$ cat config.mk
export PLATFORM = ihp-sg13g2
export DESIGN_NAME = param_mod_counter
export DESIGN_NICKNAME = d
export VERILOG_FILES = /design/src/rtl/param_mod_counter.sv
export SDC_FILE = /design/constraint.sdc
export NUM_CORES = 1
export LEC_CHECK = 0
export ABC_AREA = 1
export BUFFER_PORTS_ARGS = -buffer_cell sg13g2_buf_4
export CORE_AREA = 20 20 83 86
export DETAILED_ROUTE_END_ITERATION = 8
export DIE_AREA = 0 0 103 106
export PLACE_DENSITY = 0.56
export SYNTH_ARGS = -nofsm -noshare
export SYNTH_HDL_FRONTEND = slang
export SYNTH_SLANG_ARGS = --single-unit
$ cat constraint.sdc
create_clock -name clock -period 1.6 [get_ports clock]
set_clock_uncertainty 0.2 [all_clocks]
set_input_delay 0.16 -clock clock [delete_from_list [all_inputs] [get_ports clock]]
set_output_delay 0.16 -clock clock [all_outputs]
set_load 0.01 [all_outputs]
$ cat src/rtl/param_mod_counter.sv
// Parametrised modulo up/down counter with wrap or saturate boundaries,
// synchronous clear/load and a registered terminal-count pulse.
module param_mod_counter #(
  parameter int WIDTH     = 6,
  parameter int MAX_COUNT = 59,
  parameter int STEP      = 1,
  parameter bit SATURATE  = 1'b0
) (
  input  logic             clock,
  input  logic             reset,
  input  logic             ena,
  input  logic             clr,
  input  logic             load,
  input  logic [WIDTH-1:0] load_value,
  input  logic             up_down,
  output logic [WIDTH-1:0] count,
  output logic             tc,
  output logic             at_max,
  output logic             at_zero
);

  localparam logic [WIDTH:0]   MAX_EXT  = (WIDTH+1)'(MAX_COUNT);
  localparam logic [WIDTH:0]   STEP_EXT = (WIDTH+1)'(STEP);
  localparam logic [WIDTH-1:0] MAX_W    = WIDTH'(MAX_COUNT);
  localparam logic [WIDTH-1:0] STEP_W   = WIDTH'(STEP);
  // Wrap offsets are applied modulo 2^WIDTH; the true result always fits WIDTH bits.
  localparam logic [WIDTH-1:0] MOD_W    = WIDTH'(MAX_COUNT + 1);
  localparam logic [WIDTH-1:0] WRAP_DN_W = WIDTH'(MAX_COUNT + 1 - STEP);

  logic [WIDTH-1:0] r_count;
  logic             r_tc;

  logic [WIDTH:0]   w_cnt_ext;
  logic [WIDTH:0]   w_up_sum;
  logic             w_up_over;
  logic             w_dn_under;
  logic [WIDTH-1:0] w_up_next;
  logic [WIDTH-1:0] w_dn_next;
  logic             w_up_tc;
  logic             w_dn_tc;
  logic [WIDTH-1:0] w_next;
  logic             w_tc_next;

  assign w_cnt_ext  = {1'b0, r_count};
  assign w_up_sum   = w_cnt_ext + STEP_EXT;
  assign w_up_over  = (w_up_sum > MAX_EXT);
  assign w_dn_under = (w_cnt_ext < STEP_EXT);

  generate
    if (SATURATE) begin : g_sat
      assign w_up_next = w_up_over ? MAX_W : w_up_sum[WIDTH-1:0];
      assign w_dn_next = w_dn_under ? '0 : (r_count - STEP_W);
      // Pulse only on arrival at the limit, not while parked there.
      assign w_up_tc   = (r_count != MAX_W) && (w_up_next == MAX_W);
      assign w_dn_tc   = (r_count != '0) && (w_dn_next == '0);
    end else begin : g_wrap
      assign w_up_next = w_up_over ? (w_up_sum[WIDTH-1:0] - MOD_W) : w_up_sum[WIDTH-1:0];
      assign w_dn_next = w_dn_under ? (r_count + WRAP_DN_W) : (r_count - STEP_W);
      assign w_up_tc   = w_up_over;
      assign w_dn_tc   = w_dn_under;
    end
  endgenerate

  always_comb begin
    w_next    = r_count;
    w_tc_next = 1'b0;
    if (clr) begin
      w_next = '0;
    end else if (load) begin
      w_next = (load_value > MAX_W) ? MAX_W : load_value;
    end else if (ena) begin
      if (up_down) begin
        w_next    = w_up_next;
        w_tc_next = w_up_tc;
      end else begin
        w_next    = w_dn_next;
        w_tc_next = w_dn_tc;
      end
    end
  end

  always_ff @(posedge clock or negedge reset) begin
    if (!reset) begin
      r_count <= '0;
      r_tc    <= 1'b0;
    end else begin
      r_count <= w_next;
      r_tc    <= w_tc_next;
    end
  end

  assign count   = r_count;
  assign tc      = r_tc;
  assign at_max  = (r_count == MAX_W);
  assign at_zero = (r_count == '0);

endmodule

* Word level (Yosys, flattened, before mapping) *
Index checks and enable logic that the tools add are counted.
W data, S select, Z words.

word-level totals
  register bits after elaboration = 7
  input bits = 12
  output and inout bits = 9
  logic and storage cells = 23

operators by class
  add/subtract/negate cells = 4
  $lt $le $gt $ge = 3
  equal/unequal tests = 1
  muxes and demuxes = 11
  reductions and logical operators = 2

operators by type and width
  kind                   count
  $mux W6                7
  $add A6 B1 Y7 const B  1
  $gt A7 B6 Y1 const B   1
  $add A6 B6 Y6 const B  1
  $eq A6 B6 Y1 const B   1
  $gt A6 B6 Y1 const B   1
  $logic_not A6 Y1       1
  $lt A6 B1 Y1 const B   1
  $sub A6 B1 Y6 const B  1
  $sub A6 B6 Y6 const B  1
  $mux W1                4
  $reduce_bool A3 Y1     1

* Longest topological paths before layout *
Gate-level depths: netlist of the first run.

  depth after elaboration = 7
  mapped depth = 10
  depth with buffers taken out = 10

* Least setup slack after synthesis of the first run *
OpenSTA, ideal clock, no wires.

  path type = reg2reg
  from = register r_count[0] (netlist: count[0])
  to = register r_count[3] (netlist: count[3])
  library setup time = 118 ps
  arrival = 875 ps
  required time = 1282 ps
  setup slack = 407 ps
  stages on the path, launching flop included = 11
  path buffers = 0
  clock period less this slack = 1193 ps
  cell sequence = dfrbpq_1 > nand2_2 > nor2b_2 > nand2_1 > nand2_1 > nand3_1 > nand2_1 > nand2_2 > o21ai_1 > nand2_1 > nand2_1

on the way
  longest elaborated chain between the ends = 7
  elaborated cells on any way between the ends = 12
  those cells by class = add/sub: 4; order compare: 2; mux: 6

ends and longest elaborated chain
  element                                        line    RTL
  from (decl)                                    30      logic [WIDTH-1:0] r_count;
  from (signal assigned)                         87      r_count <= w_next;
  $add A6 B1 Y7                                  45      assign w_up_sum = w_cnt_ext + STEP_EXT;
  $sub A6 B6 Y6 or $gt A7 B6 Y1 (tied branches)  57, 46
  $mux W6                                        57      assign w_up_next = w_up_over ? (w_up_sum[WIDTH-1:0] - MOD_W) : w_up_sum[WIDTH-1:0];
  $mux W6 *                                      72      if (up_down) begin
  $mux W6 *                                      71      end else if (ena) begin
  $mux W6 *                                      69      end else if (load) begin
  $mux W6 *                                      67      if (clr) begin

Mark *: on every way between the ends. The rest lies on a longest branch, timed or not. The select of a mux whose other input is x is not followed.
A chain may end at the register's enable or synchronous reset.

* Final worst setup path of the first run *
  from = register r_count[0] (netlist: count[0])
  to = register r_count[2] (netlist: count[2])

Same word-level chain as after synthesis.

==> results of run 1 <==
## what timing repair did
action	4_1_cts	5_1_grt
hold endpoints to repair	1	0
setup buffers	0	0
setup endpoints to repair	0	0
hold buffers	1	0
## report_power, final
part / switching (W) / total [W] / internal, W
Clock: 0.0000368 / 0.0000756 / 0.0000388
Sequential: 0.0000190 / 0.000274 / 0.000255
Combinational: 0.0000669 / 0.000131 / 0.0000641
Total: 0.000123 / 0.000480 / 0.000358
## layer usage
metal,track usage,vias to the layer above,wire length [um]
Metal4,0,0,46
Metal1,-,393,-
Metal3,0.05727,12,1226
Metal5,0,-,0
Metal2,0.09839,318,1451
## cell families (layout without fill, tap and decap cells)
kind of cell	Yosys count	after routing	share of synthesized area
AND/OR/NAND/NOR	62	62	0.4574
AO/OA/AOI/OAI	19	19	0.1593
buffers and inverters	15	40	0.07256
XOR/XNOR	1	1	0.01262
flip-flops	7	7	0.2981
## placed cells by master (no fill, tap or decap)
cell type             netlist  final
sg13g2_nor2_1               9      9
sg13g2_inv_2                1      1
sg13g2_nor3_2               1      1
sg13g2_nor3_1               1      1
sg13g2_a221oi_1             1      1
sg13g2_a21oi_1              9      9
sg13g2_buf_4                0     20
sg13g2_nor2b_2              1      1
sg13g2_nand2b_1             3      3
sg13g2_nor2b_1              1      1
sg13g2_and2_1               1      1
sg13g2_dlygate4sd3_1        0      1
sg13g2_xnor2_1              1      1
sg13g2_dfrbpq_1             7      7
sg13g2_nand3_1              9      9
sg13g2_and3_1               1      1
sg13g2_nor4_1               1      1
sg13g2_and4_1               1      1
sg13g2_o21ai_1              8      8
sg13g2_nand4_1              1      1
sg13g2_inv_1               14     15
sg13g2_a21oi_2              1      1
sg13g2_nand2_2              2      2
sg13g2_nand2_1             28     28
sg13g2_buf_2                0      3
sg13g2_nor2_2               2      2
## worst reg2reg max path: stages (launching register included)
cell,delay (ps)
sg13g2_dfrbpq_1,250
sg13g2_nor2_2,130
sg13g2_nand4_1,240
sg13g2_o21ai_1,190
sg13g2_nor2_1,70
sg13g2_nor2_2,50
sg13g2_nand2_1,60
sg13g2_nand2_1,50
sg13g2_a21oi_2,50
## registers in the layout, indices dropped and copies added (netlist names)
| signal | flops |
|---|---|
| tc | 1 |
| count | 6 |
## layout make-up
cell class	count	share of cell area
clock inverters	1	0.003654
repair buffers	21	0.2058
clock buffers	3	0.01827
multi-input cells	82	0.4860
flip-flops and latches	7	0.2302
inverters	15	0.05603
## stage by stage
stage / cells / hold slack [ps] / power [W] / area [sq um] / worst slack (ps)
5_1_grt: 129 / 11.92 / 0.0005102 / 1490 / 33.39
3_3_place_gp: 124 / 143.0 / 0.0004097 / 1441 / 200.9
6_report: 129 / 21.42 / 0.0004804 / 1490 / 198.0
2_1_floorplan: 104 / 53.77 / 0.0003433 / 1150 / 407.4
3_5_place_dp: 124 / 141.3 / 0.0004079 / 1441 / 207.5
4_1_cts: 129 / 21.84 / 0.0004862 / 1490 / 184.4
## path summary, 6_finish.rpt
check                      endpoint  slack [ps]  depth (start not counted)
min reg2reg                count[4]         160                          2
max in group asynchronous  count[5]        1160                          1
min                        count[1]          20                          1
min in group clock         count[4]          70                          4
max reg2reg                count[2]         200                          8
max                        count[2]         200                          8
==> flow_metrics.tcl, run 1 <==
set metrics [dict create \
    p_per_area_mw_per_mm2 322.5 \
    die_ht_um 106 \
    core_sq_mm 0.003774 \
    synthDistinctLibCells 23 \
    cts.path.max_buffers 2 \
    areaGrowthSynthToFinish_pct 29.50 \
    cts_tree "done" \
    clk-insertion-delay-late_ps 150 \
    initial_antenna_violation_count 0 \
    timing_max_transition_violations_final 0 \
    synth.top_cells.by_area "sg13g2_dfrbpq_1 30%, sg13g2_nand2_1 18%, sg13g2_a21oi_1 7.1%" \
    synth-seq-area-share 0.2981 \
    finalWeightedCongestion 0.5374 \
    drt_first_iter_violations 44 \
    ys_top_cells_by_count "28 x sg13g2_nand2_1, 14 x sg13g2_inv_1, 9 x sg13g2_a21oi_1, 9 x sg13g2_nand3_1, 9 x sg13g2_nor2_1" \
    antenna_cells 0 \
    critical_path.slowest_cell "sg13g2_dfrbpq_1" \
    fin_nets 142 \
    core.rowCount 16 \
    tns_ps 0 \
    cts-root-buf "sg13g2_buf_2" \
    cts_buffers 3 \
    final-hold-violation-count 0 \
    criticalPathCategory "reg -> reg" \
    regArea_sq_um 342.9 \
    initial_core_util 0.3048 \
    top_ports 21 \
    final_critical_path_share_of_the_clock_period 0.8763 \
    post_cts.resized_instances 0 \
    unrepaired_setup_endpoints_after_global_routing "false" \
    min_period_ps 1402 \
    grt_pass1_vias 775 \
    startpoint "count[0]" \
    via_count 723 \
    wire_per_inst_um 21.12 \
    drive_above_1_share 0.2403 \
    tot_gr_track_use 0.03738 \
    yosysMostFrequentCell "sg13g2_nand2_1" \
    final_core_util 0.3947 \
    min-delay-path-class "in -> async" \
    max_cap_viols 0 \
    synthesis.nets 116 \
    worst_path_dominant_cell_family "simple AND/OR/NAND/NOR gates" \
    cts_htree_levels 1 \
    mappedNetlistArea_sq_mm 0.001150 \
    die_area_sq_mm 0.01092 \
    dp.final_hpwl_um 2294 \
    netlist_instances 104 \
    yosysTopAreaCell "sg13g2_dfrbpq_1" \
    grt.overflow.total 0 \
    startpoint_type "flop" \
    n_fill_cell 269 \
    syn_area_per_cell_sq_um 11.06 \
    grt_first_pass_wirelength_um 4629 \
    worst_ir_drop_vdd_uv 2192 \
    ys.flop_type "sg13g2_dfrbpq_1" \
    route.detailed.vias_per_inst 5.605 \
    max_slew.worst_pin.slew_ps 236.6 \
    drv_fanout 0 \
    run_status "finished, final reports clean" \
    multiInputGateArea_sq_um 723.9 \
    postSynthRegisterBits 7 \
    grt_start_max_net_pins 9 \
    synth_top_cell_area_share 0.2981 \
    cts.reportedPaths.clkPinSlew_ps 40 \
    dr.pass1.iters 4 \
    io_buffers 20 \
    critical-path-max-stage-delay_ps 250 \
    die_width_um 103 \
    cp.buffers_inverters 0 \
    ys_warn_count 1 \
    r2r-start "count[0]" \
    cp_cell_sequence "nor2_2, nand4_1, o21ai_1, nor2_1, nor2_2, nand2_1, nand2_1, a21oi_2" \
    worst_endpoint_data_arrival_time_ps 1230 \
    power_leakage_nw 146.0 \
    slew-limit-headroom 0.9056 \
    cts.sink_count 7 \
    max_freq_mhz 713.2 \
    path_max_fanout 7 \
    finalWirelength_um 2725 \
    route.detailed.drc 0 \
    n_tap_cell 0 \
    cp_data_required_time_ps 1430 \
    end_kind "flop" \
    finalSetupViolations 0 \
    number_of_nets_with_antenna_violations_after_detailed_routing 0 \
]
(Power assumes the default switching activity.)
==> inputs of run 2 (changes only) <==
CELL_PAD_IN_SITES_DETAIL_PLACEMENT = 1   (was unset)
CELL_PAD_IN_SITES_GLOBAL_PLACEMENT = 2   (was unset)
CORE_AREA = unset   (was 20 20 83 86)
CORE_MARGIN = 20   (was unset)
CORE_UTILIZATION = 29   (was unset)
DIE_AREA = unset   (was 0 0 103 106)
PLACE_DENSITY = 0.86   (was 0.56)
==> run 2 against run 1 <==
Effect of this change:
- via count increased by 3.6%
- sequential power about the same
- first-iteration DRC count decreased by 39%
- final cell count unchanged
- maximum frequency decreased by 0.46%
- cell area unchanged
- flip-flop and latch count unchanged
- non-clock buffer count unchanged
- clock power increased by 2%
- core utilization increased by 2.6 points
- global-route usage increased by 0.51 points
- critical path depth unchanged
==> flow_metrics.tcl, run 2 (same netlist as run 1, synthesis figures left out) <==
set metrics [dict create \
    run_status "finished, final reports clean" \
    unrepaired_setup_endpoints_after_global_routing "false" \
    max_slew.worst_pin.slew_ps 226.6 \
    route.detailed.drc 0 \
    finalWirelength_um 3025 \
    tns_ps 0 \
    cp_data_required_time_ps 1440 \
    grt_pass1_vias 832 \
    regToRegEndpoint "count[2]" \
    route.detailed.vias_per_inst 5.806 \
    grt_start_max_net_pins 9 \
    startpoint "count[0]" \
    initial_core_util 0.3251 \
    final-hold-violation-count 0 \
    die_ht_um 103.0 \
    cts_tree "done" \
    top_ports 21 \
    r2r-start "count[0]" \
    cts.sink_count 7 \
    largest_register_ff_count 6 \
    post-place-cells 124 \
    tot_gr_track_use 0.04251 \
    core.rowCount 15 \
    path_max_fanout 7 \
    p_per_area_mw_per_mm2 326.3 \
    post-cts-setup-buffer-count 0 \
    finalWeightedCongestion 0.5075 \
    die_width_um 103.0 \
    wire_per_inst_um 23.45 \
    worst_ir_drop_vdd_uv 1259 \
    final_critical_path_share_of_the_clock_period 0.8803 \
    regArea_sq_um 342.9 \
    n_fill_cell 276 \
    cp-endpoint "count[2]" \
    min-delay-path-class "in -> async" \
    criticalPathCategory "reg -> reg" \
    slew-limit-headroom 0.9096 \
    post_layout_nonfiller_instances 129 \
    cell_area_reported_after_detailed_placement_sq_mm 0.001441 \
    grt_first_pass_wirelength_um 5040 \
    clk-insertion-delay-late_ps 150 \
    final_cell_mix "28 x sg13g2_nand2_1, 20 x sg13g2_buf_4, 15 x sg13g2_inv_1" \
    cts.path.max_buffers 2 \
    cts-hold-fix-buffers 1 \
    drt_first_iter_violations 27 \
    min_period_ps 1409 \
    grt.overflow.total 0 \
    cts_buffers 3 \
    multiInputGateArea_sq_um 723.9 \
    drv_fanout 0 \
    cts.reportedPaths.clkPinSlew_ps 50 \
    die_area_sq_mm 0.01060 \
    initial_antenna_violation_count 0 \
    post_cts.resized_instances 0 \
    layout.cells.most_common "sg13g2_nand2_1" \
    via_count 749 \
    cts-root-buf "sg13g2_buf_2" \
    ff2ff_path_depth 8 \
    dp.final_hpwl_um 2550 \
    power_leakage_nw 123.1 \
    core_sq_mm 0.003538 \
    areaGrowthSynthToFinish_pct 29.50 \
    finalSetupViolations 0 \
    startpoint_type "flop" \
    fin_area_sq_mm 0.001490 \
    regToRegSetupSlack_ps 190 \
    timing_max_transition_violations_final 0 \
    max_freq_mhz 710.0 \
    fin_nets 142 \
    worst_endpoint_data_arrival_time_ps 1240 \
    n_tap_cell 0 \
    number_of_nets_with_antenna_violations_after_detailed_routing 0 \
    drive_above_1_share 0.2403 \
    io_buffers 20 \
    cts_htree_levels 1 \
    end_kind "flop" \
    max_cap_viols 0 \
    dr.pass1.iters 4 \
    antenna_cells 0 \
]
[run 2: routing by layer]
metal   GRT usage  vias to the layer above  routed length, um
Metal5          0                        -                  0
Metal4          0                        0                  6
Metal3    0.06673                        4               1373
Metal2     0.1086                      350               1645
Metal1          -                      395                  -
[run 2: worst max-delay path, cell delays in order, from the launching register on]
cell and delay, ps:
sg13g2_dfrbpq_1 250, sg13g2_nor2_2 120, sg13g2_nand4_1 230, sg13g2_o21ai_1 210, sg13g2_nor2_1 80, sg13g2_nor2_2 50
sg13g2_nand2_1 70, sg13g2_nand2_1 50, sg13g2_a21oi_2 50
[run 2: worst min-delay path by stage]
stage                     end  slack [ps]  cells after the start  startpoint
after floorplan            tc          50                      1         ena
after global placement     tc         140                      2         ena
after detailed placement   tc         150                      2         ena
after CTS                  tc          10                      1       reset
after global routing       tc           8                      1       reset
final                      tc          20                      1       reset
[run 2: stage by stage]
| step | utilization | power (W) | setup WS, ps | hold slack (ps) |
|---|---|---|---|---|
| final | 0.4210 | 0.0004861 | 191.5 | 15.95 |
| after global routing | 0.4210 | 0.0005150 | 45.32 | 7.542 |
| after CTS | 0.4210 | 0.0004899 | 199.3 | 14.42 |
| after detailed placement | 0.4072 | 0.0004109 | 212.5 | 145.0 |
| after global placement | 0.4072 | 0.0004119 | 186.8 | 142.5 |
| after floorplan | - | 0.0003433 | 407.4 | 53.77 |
[run 2: final cells by class]
cell class | count | area share
Multi-Input combinational cell | 82 | 0.4860
Clock buffer | 3 | 0.01827
Clock inverter | 1 | 0.003654
Inverter | 15 | 0.05603
Timing Repair Buffer | 21 | 0.2058
Sequential cell | 7 | 0.2302
[run 2: where the power goes]
part	total [W]	internal, W	switching (W)
Clock	0.0000769	0.0000388	0.0000379
Sequential	0.000274	0.000255	0.0000198
Combinational	0.000135	0.0000642	0.0000706
